<file path="src/rtl/os_drain_collector.sv">
// Drains an output-stationary array one row per os_drain shift and writes each bottom row to the output buffer.
// A drain issues ROWS shifts and ROWS writes, bottom row first; a write waits in WRITE until wr_ready.
module os_drain_collector #(
   parameter int ROWS         = 4,
   parameter int COLS         = 4,
   parameter int PE_OUT_WIDTH = 32,
   parameter int ADDR_WIDTH   = 8
) (
   input  logic                         clk,
   input  logic                         reset,
   input  logic                         start,
   input  logic [ADDR_WIDTH-1:0]        base_addr,
   input  logic [COLS*PE_OUT_WIDTH-1:0] col_result_in,
   output logic                         os_drain,
   output logic                         act_gate,
   output logic                         wr_valid,
   input  logic                         wr_ready,
   output logic [ADDR_WIDTH-1:0]        wr_addr,
   output logic [COLS*PE_OUT_WIDTH-1:0] wr_data,
   output logic                         busy,
   output logic                         done
);
   localparam int CW = (ROWS > 1) ? $clog2(ROWS) : 1;
   localparam logic [CW-1:0]         LAST_CNT = CW'(ROWS - 1);
   localparam logic [ADDR_WIDTH-1:0] LAST_ROW = ADDR_WIDTH'(ROWS - 1);

   typedef enum logic [1:0] {S_IDLE, S_LOAD, S_WRITE, S_DONE} state_t;

   state_t                       r_state;
   logic [CW-1:0]                r_cnt;
   logic [ADDR_WIDTH-1:0]        r_base;
   logic [ADDR_WIDTH-1:0]        r_wr_addr;
   logic [COLS*PE_OUT_WIDTH-1:0] r_data;
   logic                         r_os_drain;
   logic                         r_busy;
   logic                         r_wr_valid;
   logic                         r_done;
   logic [ADDR_WIDTH-1:0]        w_row_addr;

   // cnt counts rows already drained, so the row now at the bottom is ROWS-1-cnt
   assign w_row_addr = r_base + LAST_ROW - ADDR_WIDTH'(r_cnt);

   always_ff @(posedge clk or posedge reset) begin
      if (reset) begin
         r_state    <= S_IDLE;
         r_cnt      <= '0;
         r_base     <= '0;
         r_wr_addr  <= '0;
         r_data     <= '0;
         r_os_drain <= 1'b0;
         r_busy     <= 1'b0;
         r_wr_valid <= 1'b0;
         r_done     <= 1'b0;
      end else begin
         case (r_state)
            S_IDLE: begin
               if (start) begin
                  r_base     <= base_addr;
                  r_cnt      <= '0;
                  r_os_drain <= 1'b1;
                  r_busy     <= 1'b1;
                  r_state    <= S_LOAD;
               end
            end
            S_LOAD: begin
               r_data     <= col_result_in;
               r_wr_addr  <= w_row_addr;
               r_os_drain <= 1'b0;
               r_wr_valid <= 1'b1;
               r_state    <= S_WRITE;
            end
            S_WRITE: begin
               if (wr_ready) begin
                  r_wr_valid <= 1'b0;
                  if (r_cnt == LAST_CNT) begin
                     r_busy  <= 1'b0;
                     r_done  <= 1'b1;
                     r_state <= S_DONE;
                  end else begin
                     r_cnt      <= r_cnt + 1'b1;
                     r_os_drain <= 1'b1;
                     r_state    <= S_LOAD;
                  end
               end
            end
            default: begin
               r_done  <= 1'b0;
               r_state <= S_IDLE;
            end
         endcase
      end
   end

   assign os_drain = r_os_drain;
   assign act_gate = r_busy;
   assign busy     = r_busy;
   assign wr_valid = r_wr_valid;
   assign wr_addr  = r_wr_addr;
   assign wr_data  = r_data;
   assign done     = r_done;

endmodule

</file>
<file path="config.mk">
export PLATFORM = ihp-sg13g2
export DESIGN_NAME = os_drain_collector
export DESIGN_NICKNAME = d
export VERILOG_FILES = /design/src/rtl/os_drain_collector.sv
export SDC_FILE = /design/constraint.sdc
export NUM_CORES = 1
export LEC_CHECK = 0
export BUFFER_PORTS_ARGS = -buffer_cell sg13g2_buf_2
export CAP_MARGIN = 5
export CORE_MARGIN = 20
export CORE_UTILIZATION = 35
export CTS_CLUSTER_SIZE = 6
export DETAILED_ROUTE_END_ITERATION = 16
export PLACE_DENSITY = 0.66
export SYNTH_ARGS = -nofsm -noshare
export SYNTH_HDL_FRONTEND = slang
export SYNTH_SLANG_ARGS = --single-unit
</file>
<file path="constraint.sdc">
create_clock -name clk -period 6.16 [get_ports clk]
set_input_delay 0.308 -clock clk [delete_from_list [all_inputs] [get_ports clk]]
set_output_delay 0.308 -clock clk [all_outputs]
set_load 0.01 [all_outputs]
</file>
Word-level counts from Yosys, hierarchy flattened --
Cells that the tools add are included.
Storage, ports and cells: register bits 152, bits of input ports 140, output and inout port bits 141, word-level logic and storage cells 52
Operators by class: add/sub/neg operators 3, equal/unequal tests 7, muxes and demuxes 20, bitwise gates (word level) 1, reductions and logical operators 12
Operators with widths (number):
- 2-to-1 mux 2 bit | 6
- AND reduction 4 bit | 3
- adder 8 x 2 -> 8 bit (second input constant) | 1
- 2-to-1 mux 1 bit | 8
- inequality test 2 bit (second input constant) | 4
- subtractor 8 x 2 -> 8 bit | 1
- one-hot mux 1 bit (2 select lines) | 3
- one-hot mux 2 bit (3 select lines) | 1
- AND reduction 2 bit | 3
- equality test 2 bit (second input constant) | 2
- one-hot mux 2 bit (2 select lines) | 1
- nonzero test 2 bit | 2
- one-hot mux 1 bit (3 select lines) | 1
- AND reduction 3 bit | 1
- nonzero test 3 bit | 1
- adder 2 x 1 -> 2 bit (second input constant) | 1
- equality test 2 x 1 -> 1 bit (second input constant) | 1
- zero test 2 bit | 1
- OR reduction 2 bit | 1
- inverter 1 bit | 1

Depth between registers and ports, before layout --
Gate-level depths: netlist of run 1.
word-level depth 4, depth in mapped cells 6, mapped depth without buffers 5

Worst setup path before layout of run 1 --
Ideal clock, no wire load.
path type reg2reg, start reg r_state[0], end reg r_data[24], in the netlist wr_data[24], library setup time 0.122 ns, arrival time 0.796 ns, required time 6.038 ns, path slack 5.243 ns, cell stages (with the launch flop) 6, buffers on the path 3, period minus slack after synthesis 0.917 ns, cell sequence dfrbpq_1 nand2b_1 buf_4 buf_4 buf_2 mux2_1
Between the ends: longest elaborated chain between the ends 1
Ends and longest elaborated chain:
- from (decl) | line 29 | state_t r_state;
- from (signal assigned) | line 45 | r_state <= S_IDLE;
- from (signal assigned) | line 62 | r_state <= S_LOAD;
- from (signal assigned) | line 70 | r_state <= S_WRITE;
- equality test 2 x 1 -> 1 bit | line 55 | case (r_state)
- to (signal assigned) | line 66 | r_data <= col_result_in;
- to (decl) | line 33 | logic [COLS*PE_OUT_WIDTH-1:0] r_data;
Every way passes these cells. A chain may end at the register's enable or synchronous reset.

Worst setup path after layout of run 1 --
start reg r_state[1], end reg r_data[78], in the netlist wr_data[78]
Same word-level chain as after synthesis.

==> run summary, run 1 <==
The congestion estimate from routability-driven global placement came to 0.571. The net count of the finished layout is 884. The hold violation total from the final report is 0.

The detailed router finished its first iteration with 135 violations. The number of primary I/O pins came out at 281. The final critical-path share of the clock period is 0.324. In this run the worst path has a maximum fanout of 8. The later-pin clock latency in the skew report is 360 ps.

The final number of max-transition violations came out at 0. The quantity of gates resized following cts came out at 0. For this design the total switching power over the nets is 1.02 mW.

After clock tree synthesis, the clock-pin slew on the worst setup and hold paths is 20 ps. The half-perimeter wire length after placement came out at 21,100 um. The number of rows in the core area is 45.

The total of hold buffers inserted after clock tree synthesis came out at 0. The final critical-path setup slack is 4160 ps. The overall fraction of global-route tracks in use is 0.0721.

Once detail routing completed, the nets flagged for antenna violations numbered 0. The flow ran to the end, but the final reports show violations. Setup violations remaining at the end of the flow were counted as 0. The final routed wire length divided by cell count came out at 34.7 um.

The share of total power dissipated in the clock network is 0.246. The shortest period the worst path allows came out at 2000 ps. CTS placed an instance of sg13g2_buf_8 at the clock tree root. The sequential share of power came out at 0.492. The relative slew slack came out at 0.900. The wire length of the first global-routing pass is 36,800 um.

The post-synthesis register bit count is 152. The via count of the first global-routing pass is 4,740. The internal power summed over all cells came out at 3.46 mW.

Among all flip-flop cells after synthesis, the most frequent one is sg13g2_dfrbpq_1. The area of the placeable core came out at 29,800 um^2. The final reports fail on fanout limit. The clock tree from TritonCTS is done. The fraction of power spent switching nets is 0.228. Setup total negative slack on the finished layout was measured at 0 ps.

The count of antenna diodes in the layout is 0. The yosys synthesis warning count came out at 1. Counting distinct cell types in the post-synthesis netlist gives 27.

The worst hold path class is in2reg. Summing internal, switching and leakage power gives 4.48 mW. The max-fanout violation count came out at 1. The number of sinks on the clock net is 152.

The fraction of layout instances using a drive strength above 1 came out at 0.443. The maximum number of pins on one net before global-route repair is 17. The number of buffers on the longest clock path is 3. The netlist area before placement is 10,800 um^2. The routed wire length came out at 26,000 um. The maximum ir drop on the vdd rail is 2440 uV.

The power per cell area came out at 298 nW/um^2. In the routed layout, each cell is associated on average with a via count of 5.68. The mean post-synth cell area came out at 28.1 um^2. The startpoint type of the worst setup path is a flip-flop. The data required time of the worst path is 6400 ps.

STA classifies the critical path endpoint as a flip-flop. The largest clock skew in the final design came out at 3.48 ps. The share of the yosys chip area belonging to registers is 0.691. The total of buffers placed on input and output ports came out at 280.

The number of CTS-inserted buffers is 49. The setup fix buffers added after clock tree synthesis is 0. The number of nets in the synthesized netlist is 524. The area growth from synthesis to final layout came out at 39.5%.

At the pin with the least slew margin, the transition time is 252 ps. The number of levels in the clock H-tree is 5. The count of mapped cells out of synthesis came out at 384.

The initial cell density of the core is 0.362. The critical path is of the reg2reg type. Before CTS, the worst setup slack after placement is 4140 ps. For this run, the detailed router's first-pass iteration total came to 4. The total global routing overflow came out at 0. The reported max-cap violation count is 0.

The die outline area came out at 46,400 um^2. In this run the horizontal extent of the chip is 215 um. Setup repair after global routing left no endpoint under its margin. The chip height is 215 um. In the routed design, unresolved DRC markers number 0.

The number of antenna violations at the first check in global routing is 0. Based on the critical path, the design can be clocked at up to 501 MHz. The leakage power figure is 1050 nW. The number of well taps came out at 0. The data arrival time of the worst path came out at 2240 ps.

Of the total power, combinational logic draws 0.261. The via count came out at 4,259.
## synth_stat cells (2+ instances only)
cell,count,area (um^2)
sg13g2_a22oi_1,3,32.5
sg13g2_nand3_1,4,36.3
sg13g2_a21oi_1,7,63.5
sg13g2_dfrbpq_1,152,7450
sg13g2_o21ai_1,12,109
sg13g2_nor3_1,2,18.1
sg13g2_mux2_1,134,2430
sg13g2_nand2b_1,3,27.2
sg13g2_xnor2_1,4,58.1
sg13g2_nor2_1,4,29.0
sg13g2_nand2_1,20,145
sg13g2_buf_4,2,29.0
sg13g2_buf_2,16,145
sg13g2_inv_1,8,43.5
## critical path: stages, from the launching register on
cell and delay (ps):
sg13g2_dfrbpq_1 240, sg13g2_nand2b_1 170, sg13g2_buf_1 190, sg13g2_buf_1 200, sg13g2_buf_1 180, sg13g2_buf_1 240, sg13g2_buf_1 250, sg13g2_buf_1 200
sg13g2_mux2_1 200
## power by group through the flow
stage                     Clock, mW  Combinational (mW)  Sequential (mW)
after floorplan                   0               0.576             2.28
after global placement            0                1.15             2.21
after detailed placement          0                1.18             2.22
after CTS                      1.12                1.18             2.21
after global routing           1.17                1.26             2.25
final                          1.10                1.17             2.21
## cell usage in the layout, fill, tap and decap left out, drive strengths merged
| cell type | count |
|---|---|
| inv | 16 |
| nand3b | 1 |
| a21oi | 7 |
| or4 | 1 |
| xnor2 | 4 |
| or3 | 1 |
| nand4 | 1 |
| and2 | 1 |
| nor2 | 4 |
| nand3 | 4 |
| nor3 | 2 |
| mux2 | 135 |
| xor2 | 1 |
| dfrbpq | 152 |
| o21ai | 12 |
| nand2 | 20 |
| nand2b | 3 |
| a22oi | 3 |
| buf | 377 |
| nor2b | 2 |
| or2 | 1 |
| a21o | 2 |
## logic make-up after synthesis
kind of cell,Yosys count,synth area share
DFF,152,0.691
muxes,135,0.228
and+or+nand+nor,41,0.0322
buffers and inverters,27,0.0209
AOI/OAI and AO/OA,24,0.0215
xor gates and xnor gates,5,0.00674
## routing by layer
layer   GRT usage  routed length [um]  up-vias
Metal1          -                   -     2193
Metal2      0.179               14200     2040
Metal3      0.116               11600       26
Metal4          0                 120        0
Metal5          0                   0        -
## final timing paths
kind                              start           to  slack (ps)  cells after the start
setup / recovery             r_state[1]  wr_data[78]        4160                      8
hold / removal             base_addr[2]    r_base[2]         120                      3
setup reg to reg             r_state[1]  wr_data[78]        4160                      8
hold reg to reg              wr_addr[1]   wr_addr[1]         300                      2
max in group asynchronous         reset  wr_data[24]        4860                      6
min in group asynchronous         reset  wr_data[86]         490                      3
## per-stage QoR
step / instance area, um^2 / cells / hold slack [ps] / util
after floorplan: 10800 / 384 / 287 / -
after global placement: 13500 / 693 / 274 / 0.452
after detailed placement: 13500 / 693 / 283 / 0.452
after CTS: 15000 / 750 / 99.6 / 0.504
after global routing: 15000 / 750 / 99.6 / 0.504
final: 15000 / 750 / 117 / 0.504
## area by class of cell
cell class | count | area [um^2]
clock buffer | 49 | 1500
clock inverter | 8 | 43.5
fill | 1610 | 14800
inverter | 8 | 43.5
multi-input combinational | 205 | 3100
sequential | 152 | 7450
timing repair buffer | 328 | 2890
## sequential cells by signal, summed over array words and instances (netlist names)
| signal | cells |
|---|---|
| wr_data | 128 |
| r_base | 8 |
| wr_addr | 8 |
| r_cnt | 2 |
| r_state | 2 |
| act_gate | 1 |
| done | 1 |
| os_drain | 1 |
| wr_valid | 1 |
Power figures use the tool's default switching activity.
==> inputs of run 2 (changes only) <==
==> constraint.sdc (replaced) <==
create_clock -name clk -period 1.9 [get_ports clk]
set_input_delay 0.095 -clock clk [delete_from_list [all_inputs] [get_ports clk]]
set_output_delay 0.095 -clock clk [all_outputs]
set_load 0.01 [all_outputs]
==> run 2 against run 1 <==
The run still ends with fanout limit unresolved. Clock power grew to 3.3 times the previous value. Highest routed layer unchanged. Maximum frequency is 56% higher. Core utilization grew 7.8 points. Total power rose to 3.3 times the previous value. Routed wire length rose by 15%. Clock-buffer cell count did not move. Sequential power rose to 3.3 times the previous value. Worst setup slack worse by 3500 ps.
==> run summary, run 2 (same netlist as run 1, synthesis figures left out) <==
The worst setup path is captured at a flip-flop. The number of well taps is 0. The largest fanout on the critical path came out at 8.

In the layout the commonest cells are sg13g2_buf_2 (286), sg13g2_dfrbpq_1 (152), sg13g2_dlygate4sd3_1 (139). The die outline area came out at 46,400 um^2. The number of buffers on the longest clock path came out at 3. The number of primary I/O pins came out at 281. The worst setup path is of the reg2reg kind.

The maximum clock rate came out at 783 MHz. The length of routed Metal3 wiring is 11,600 um. The post-layout net count is 1,028.

The accumulated negative setup slack came out at 0 ps. The initial cell density of the core came out at 0.362. The power per cell area is 855 nW/um^2. The flip-flop and latch area is 7450 um^2. Setup repair after global routing left no endpoint under its margin. The final reports fail on fanout limit. The half-perimeter wire length after placement came out at 21,200 um.

The number of detailed-routing iterations run before antenna repair came out at 4. In this run the tool buffered the top-level ports with 280 buffer cells. After detailed routing, the number of remaining DRC violations is 0. Relative to the synthesized area, the layout overhead comes to 61.2%.

The chip height is 215 um. The length of routed wiring on Metal2 is 17,600 um. The tool flagged a number of max-cap violations equal to 0. Across all layers, the routed design uses 4,945 vias. The total global routing overflow came out at 0. After floorplanning, the core was divided into 45 placement rows. In this run the remaining antenna-violating nets after routing total 0. The routed design could run at a clock period as short as 1280 ps. The data arrival time of the worst path came out at 1520 ps. The max-fanout violation count came to 1. The setup violation total in the final timing report is 0. The number of fillers in the final layout came out at 1,392. In this run the clock root is driven by a sg13g2_buf_8.

In this run, CTS created clock tree buffers numbering 49. The leakage power figure came out at 971 nW. The wire length of the first global-routing pass is 42,400 um.

The number of antenna violations at the first check in global routing came out at 0. Clock skew on the completed layout was measured at 9.50 ps. The clock tree from TritonCTS is done. The overall fraction of global-route tracks in use is 0.0834. The flow ran to the end, but the final reports show violations.

The via count of the first global-routing pass is 5,323. The flip-flop count of the largest register after layout came out at 128. The final number of max-transition violations is 0. The final critical-path share of the clock period is 0.672. The final routed wire length divided by cell count came out at 33.5 um.

The fraction of layout instances using a drive strength above 1 is 0.380. The number of levels in the clock H-tree came out at 5. The slew at the pin closest to its max-slew limit came out at 238 ps. The maximum ir drop on the vdd rail is 7390 uV. The worst hold path belongs to the class in2reg.

In the final layout, the multi-input gates occupy 3100 um^2. The repair_antennas step left the layout with diodes totalling 0. After detailed routing, the total wire length is 30,000 um.

The data required time of the worst path is 2150 ps. The maximum number of pins on one net before global-route repair came out at 17. The average vias per placed instance is 5.53. In this run the post-CTS setup repair buffer count came out at 0. The congestion estimate from routability-driven global placement came to 0.557. The clock transition at the registers of the reported paths came out at 20 ps. The startpoint type of the worst setup path is a flip-flop. The hold violation total from the final report came out at 0. The number of sinks on the clock net is 152. The routed wire length on Metal4 is 713 um. The floorplan step defined a core boundary enclosing 29,800 um^2.

The detailed router's first-iteration violation count came out at 200. Measured along the x axis, the die boundary spans 215 um. The final core utilization came out at 0.583.

The relative slew slack is 0.905. The later-pin clock latency in the skew report came out at 370 ps. The most common cell after layout, fill and taps aside is sg13g2_buf_2.
## run 2: cell count changes in the layout (fill, tap and decap cells not counted), sizes merged
cell,change
dlygate4sd3,+139
buf,+5
## run 2: what timing repair did
item	CTS	global route
hold endpoints to repair	145	0
hold buffers	139	0
gates resized for setup	0	0
## run 2: worst paths after layout
path,slack (ps),endpoint,start,depth (start not counted)
setup / recovery,620,wr_data[116],r_state[1],5
hold / removal,270,r_base[2],base_addr[2],4
setup reg to reg,620,wr_data[116],r_state[1],5
hold reg to reg,280,wr_addr[5],wr_addr[5],2
min in group asynchronous,390,wr_data[45],reset,3
max in group asynchronous,720,wr_data[96],reset,7
## run 2: cell type report
cell class / count / share of cell area
Sequential cell: 152 / 0.429
Timing Repair Buffer: 472 / 0.301
Multi-Input combinational cell: 205 / 0.179
Clock buffer: 49 / 0.0866
Inverter: 8 / 0.00261
Clock inverter: 8 / 0.00251
## run 2: metal layers
| layer | up-vias | GRT usage | share of wire |
|---|---|---|---|
| Metal5 | - | 0 | 0 |
| Metal4 | 0 | 0.00144 | 0.024 |
| Metal3 | 88 | 0.116 | 0.39 |
| Metal2 | 2370 | 0.229 | 0.59 |
| Metal1 | 2487 | - | - |
## run 2: where the power goes
part	total [mW]	switching [mW]	internal, mW
registers	7.19	0.632	6.56
clock network	3.61	1.10	2.51
logic	4.05	1.72	2.33
## run 2: critical path: stages, from the launching register on
cell	delay (ps)
sg13g2_dfrbpq_1	240
sg13g2_nand2b_1	190
sg13g2_buf_2	180
sg13g2_buf_2	160
sg13g2_buf_1	190
sg13g2_mux2_1	200
## run 2: through the flow
| step | worst slack, ps | instance area [um^2] | std cells | power, mW | hold slack, ps |
|---|---|---|---|---|---|
| 2_1_floorplan | 276 | 10800 | 384 | 9.22 | 191 |
| 3_3_place_gp | 658 | 13500 | 698 | 10.9 | 261 |
| 3_5_place_dp | 603 | 13500 | 698 | 11.0 | 260 |
| 4_1_cts | 585 | 17400 | 894 | 14.9 | 248 |
| 5_1_grt | 503 | 17400 | 894 | 15.4 | 247 |
| 6_report | 623 | 17400 | 894 | 14.8 | 267 |
==> inputs of run 3 (changes only) <==
--- a/config.mk
+++ b/config.mk
@@ -11,7 +11,7 @@
 export CORE_UTILIZATION = 35
 export CTS_CLUSTER_SIZE = 6
 export DETAILED_ROUTE_END_ITERATION = 16
-export PLACE_DENSITY = 0.66
+export PLACE_DENSITY = 0.68
 export SYNTH_ARGS = -nofsm -noshare
 export SYNTH_HDL_FRONTEND = slang
 export SYNTH_SLANG_ARGS = --single-unit
==> constraint.sdc (replaced) <==
create_clock -name clk -period 1.1 [get_ports clk]
set_input_delay 0.055 -clock clk [delete_from_list [all_inputs] [get_ports clk]]
set_output_delay 0.055 -clock clk [all_outputs]
set_load 0.01 [all_outputs]
==> run 3 against run 2 <==
The flow still finishes with violations (fanout limit). Clock skew shrank 6.3 ps. Total power grew 75%. Worst setup slack lost 570 ps. Register-to-register slack lost 570 ps. Clock-buffer cell count is the same. Final cell count grew 1.9%. Flip-flop and latch count is the same. Global-route usage grew 0.15 points. Routed wire length grew 0.91%.
==> run summary, run 3 (same netlist as run 1, synthesis figures left out) <==
The flow ran to the end, but the final reports show violations. The checks that failed: fanout limit. The via count is 4,922.

The worst hold path class is in2async. The maximum number of pins on one net before global-route repair is 17. The via count of the first global-routing pass came out at 5,347. The clock share of power came out at 0.240. In the global route stage, Metal3 resource usage came out at 0.124. Across the run, the number of max-cap violations was 0. The clock arrives with 3.24 ps of skew. The launch instance of the worst register-to-register path is r_state[1]. The endpoint identified for the worst register-to-register timing path is wr_data[93]. The final number of max-transition violations is 0.

Summed over all nets, the switching power comes to 6.04 mW. The die width came out at 215 um. The number of sinks on the clock net is 152. The relative slew slack came out at 0.890. Of the total power, the share spent switching nets is 0.233.

The top cell types in the final layout, fill and taps aside, are sg13g2_buf_2 (294), sg13g2_dfrbpq_1 (152), sg13g2_dlygate4sd3_1 (138). The power per cell area came out at 1470 nW/um^2. The placed instances occupy a cell area of 13,800 um^2. The accumulated negative setup slack is 0 ps.

The total of buffers placed on input and output ports is 280. The overall fraction of global-route tracks in use is 0.0849. During I/O placement, the number of pins put on the boundary was 281. The repair_antennas step left the layout with diodes totalling 0. The library cell used most frequently in the layout, excluding fill and tap cells, is sg13g2_buf_2.

For this run, the post-layout net count is 1,045. The final critical-path share of the clock period came out at 0.952. The max-fanout violation count came out at 1. The area growth from synthesis to final layout came out at 63.3%. Static timing analysis puts the maximum clock frequency at 955 MHz. The clock tree synthesis step divided the H-tree into 5 levels.

The number of buffers on the longest clock path is 3. The slew at the pin closest to its max-slew limit came out at 276 ps. The floorplan step set the die height to 215 um. The maximum ir drop on the vdd rail came out at 23,100 uV. The leakage power figure is 971 nW. The post-route DRC violation count came out at 0. The later-pin clock latency in the skew report came out at 360 ps. The type of the worst setup path is reg2reg. The clock root buffer is sg13g2_buf_8.

The number of fillers in the final layout is 1,340. The initial cell density of the core is 0.362. The die outline area is 46,400 um^2. The number of well taps is 0. The logic gate share of total power came out at 0.283. The count of antenna-violating nets left after detailed routing came out at 0. The register with the most flip-flops in the layout has 128 of them. Dividing the detail-routed wire length by the instance count gives 33.2 um.

TritonCTS built the clock tree. The Metal2 global-route usage is 0.223. The finished cells cover 17,600 um^2. The area of the placeable core came out at 29,800 um^2. The data required time of the worst path is 1340 ps.

The number of rows in the core area came out at 45. STA classifies the critical path startpoint as a flip-flop. The wire length of the first global-routing pass is 43,300 um.

The layer flagged by global routing as most heavily used is Metal2. Setup repair after global routing left no endpoint under its margin. The number of antenna violations at the first check in global routing came out at 0. After global routing the overflow that remains totals 0.

Along the worst path, the maximum fanout reaches 8. The sequential share of power came out at 0.477. In this run the register-to-register setup slack is 50 ps. The number of CTS-inserted buffers came out at 49. The worst reg-to-reg path cell count is 5. The internal power summed over all cells is 19.9 mW.

The half-perimeter wire length after placement is 21,700 um. The hold violation total from the final report came out at 0. The routed wire length is 30,200 um. The shortest period the worst path allows is 1050 ps. The worst setup path is captured at a flip-flop. Of the cells placed in the final design, the portion with a size suffix greater than 1 is 0.391. The routability congestion estimate is 0.558. The detailed router's first-iteration violation count came out at 236. In the global route stage, Metal4 resource usage came out at 0.00374. The average vias per placed instance is 5.40. The data arrival time of the worst path came out at 1280 ps. The setup violation total in the final timing report is 0. The first detailed-routing pass took 4 iterations. The clock transition at the registers of the reported paths came out at 30 ps.
==> run 3: cell count changes in the layout (fill, tap and decap cells not counted), sizes merged <==
| cell | before | now |
|---|---|---|
| buf | 382 | 400 |
| dlygate4sd3 | 139 | 138 |
==> run 3: worst max-delay path, stage by stage (launching register included) <==
cell and delay, ps:
sg13g2_dfrbpq_1 210, sg13g2_nand2b_2 130, sg13g2_buf_8 90, sg13g2_buf_1 120, sg13g2_buf_1 170, sg13g2_mux2_1 200
==> run 3: cell type report <==
cell class / instances / area, um^2 / share of cell area
Multi-Input combinational cell: 205 / 3110 / 0.177
Inverter: 8 / 49.0 / 0.00279
Clock inverter: 8 / 43.5 / 0.00248
Sequential cell: 152 / 7450 / 0.423
Clock buffer: 49 / 1500 / 0.0855
Timing Repair Buffer: 489 / 5440 / 0.309
==> run 3: per-layer routing <==
metal | wire (um) | vias up
Metal4 | 657 | 0
Metal1 | - | 2521
Metal2 | 17100 | 2327
Metal3 | 12400 | 74
Metal5 | 0 | -
==> run 3: worst max-delay path by stage <==
stage,end,slack (ps),start
CTS,wr_data[95],30,r_state[0]
detailed placement,wr_data[27],30,r_state[0]
global placement,wr_data[32],80,r_state[0]
floorplan,act_gate,170,reset
finish,wr_data[93],50,r_state[1]
global route,wr_data[98],0.3,r_state[1]
==> run 3: what timing repair did <==
action / 4_1_cts / 5_1_grt
hold endpoints to repair: 142 / 0
hold buffers: 138 / 0
setup buffers: 0 / 2
resized for setup: 0 / 1
setup endpoints to repair: 0 / 51
==> run 3: per-stage QoR <==
stage	power, mW	hold WS [ps]	setup WS, ps	util	std cells
floorplan	15.9	151	174	-	384
CTS	25.9	38.8	30.1	0.590	909
finish	25.9	41.6	53.1	0.590	911
detailed placement	19.3	228	30.9	0.462	714
global route	27.0	46.0	0.286	0.590	911
global placement	19.1	220	76.4	0.462	714
==> run 3: power by group through the flow <==
stage	Combinational [mW]	Clock (mW)	Sequential [mW]
2_1_floorplan	3.23	0	12.7
3_3_place_gp	6.77	0	12.3
3_5_place_dp	6.92	0	12.4
4_1_cts	7.27	6.28	12.4
5_1_grt	7.84	6.57	12.6
6_report	7.32	6.22	12.4
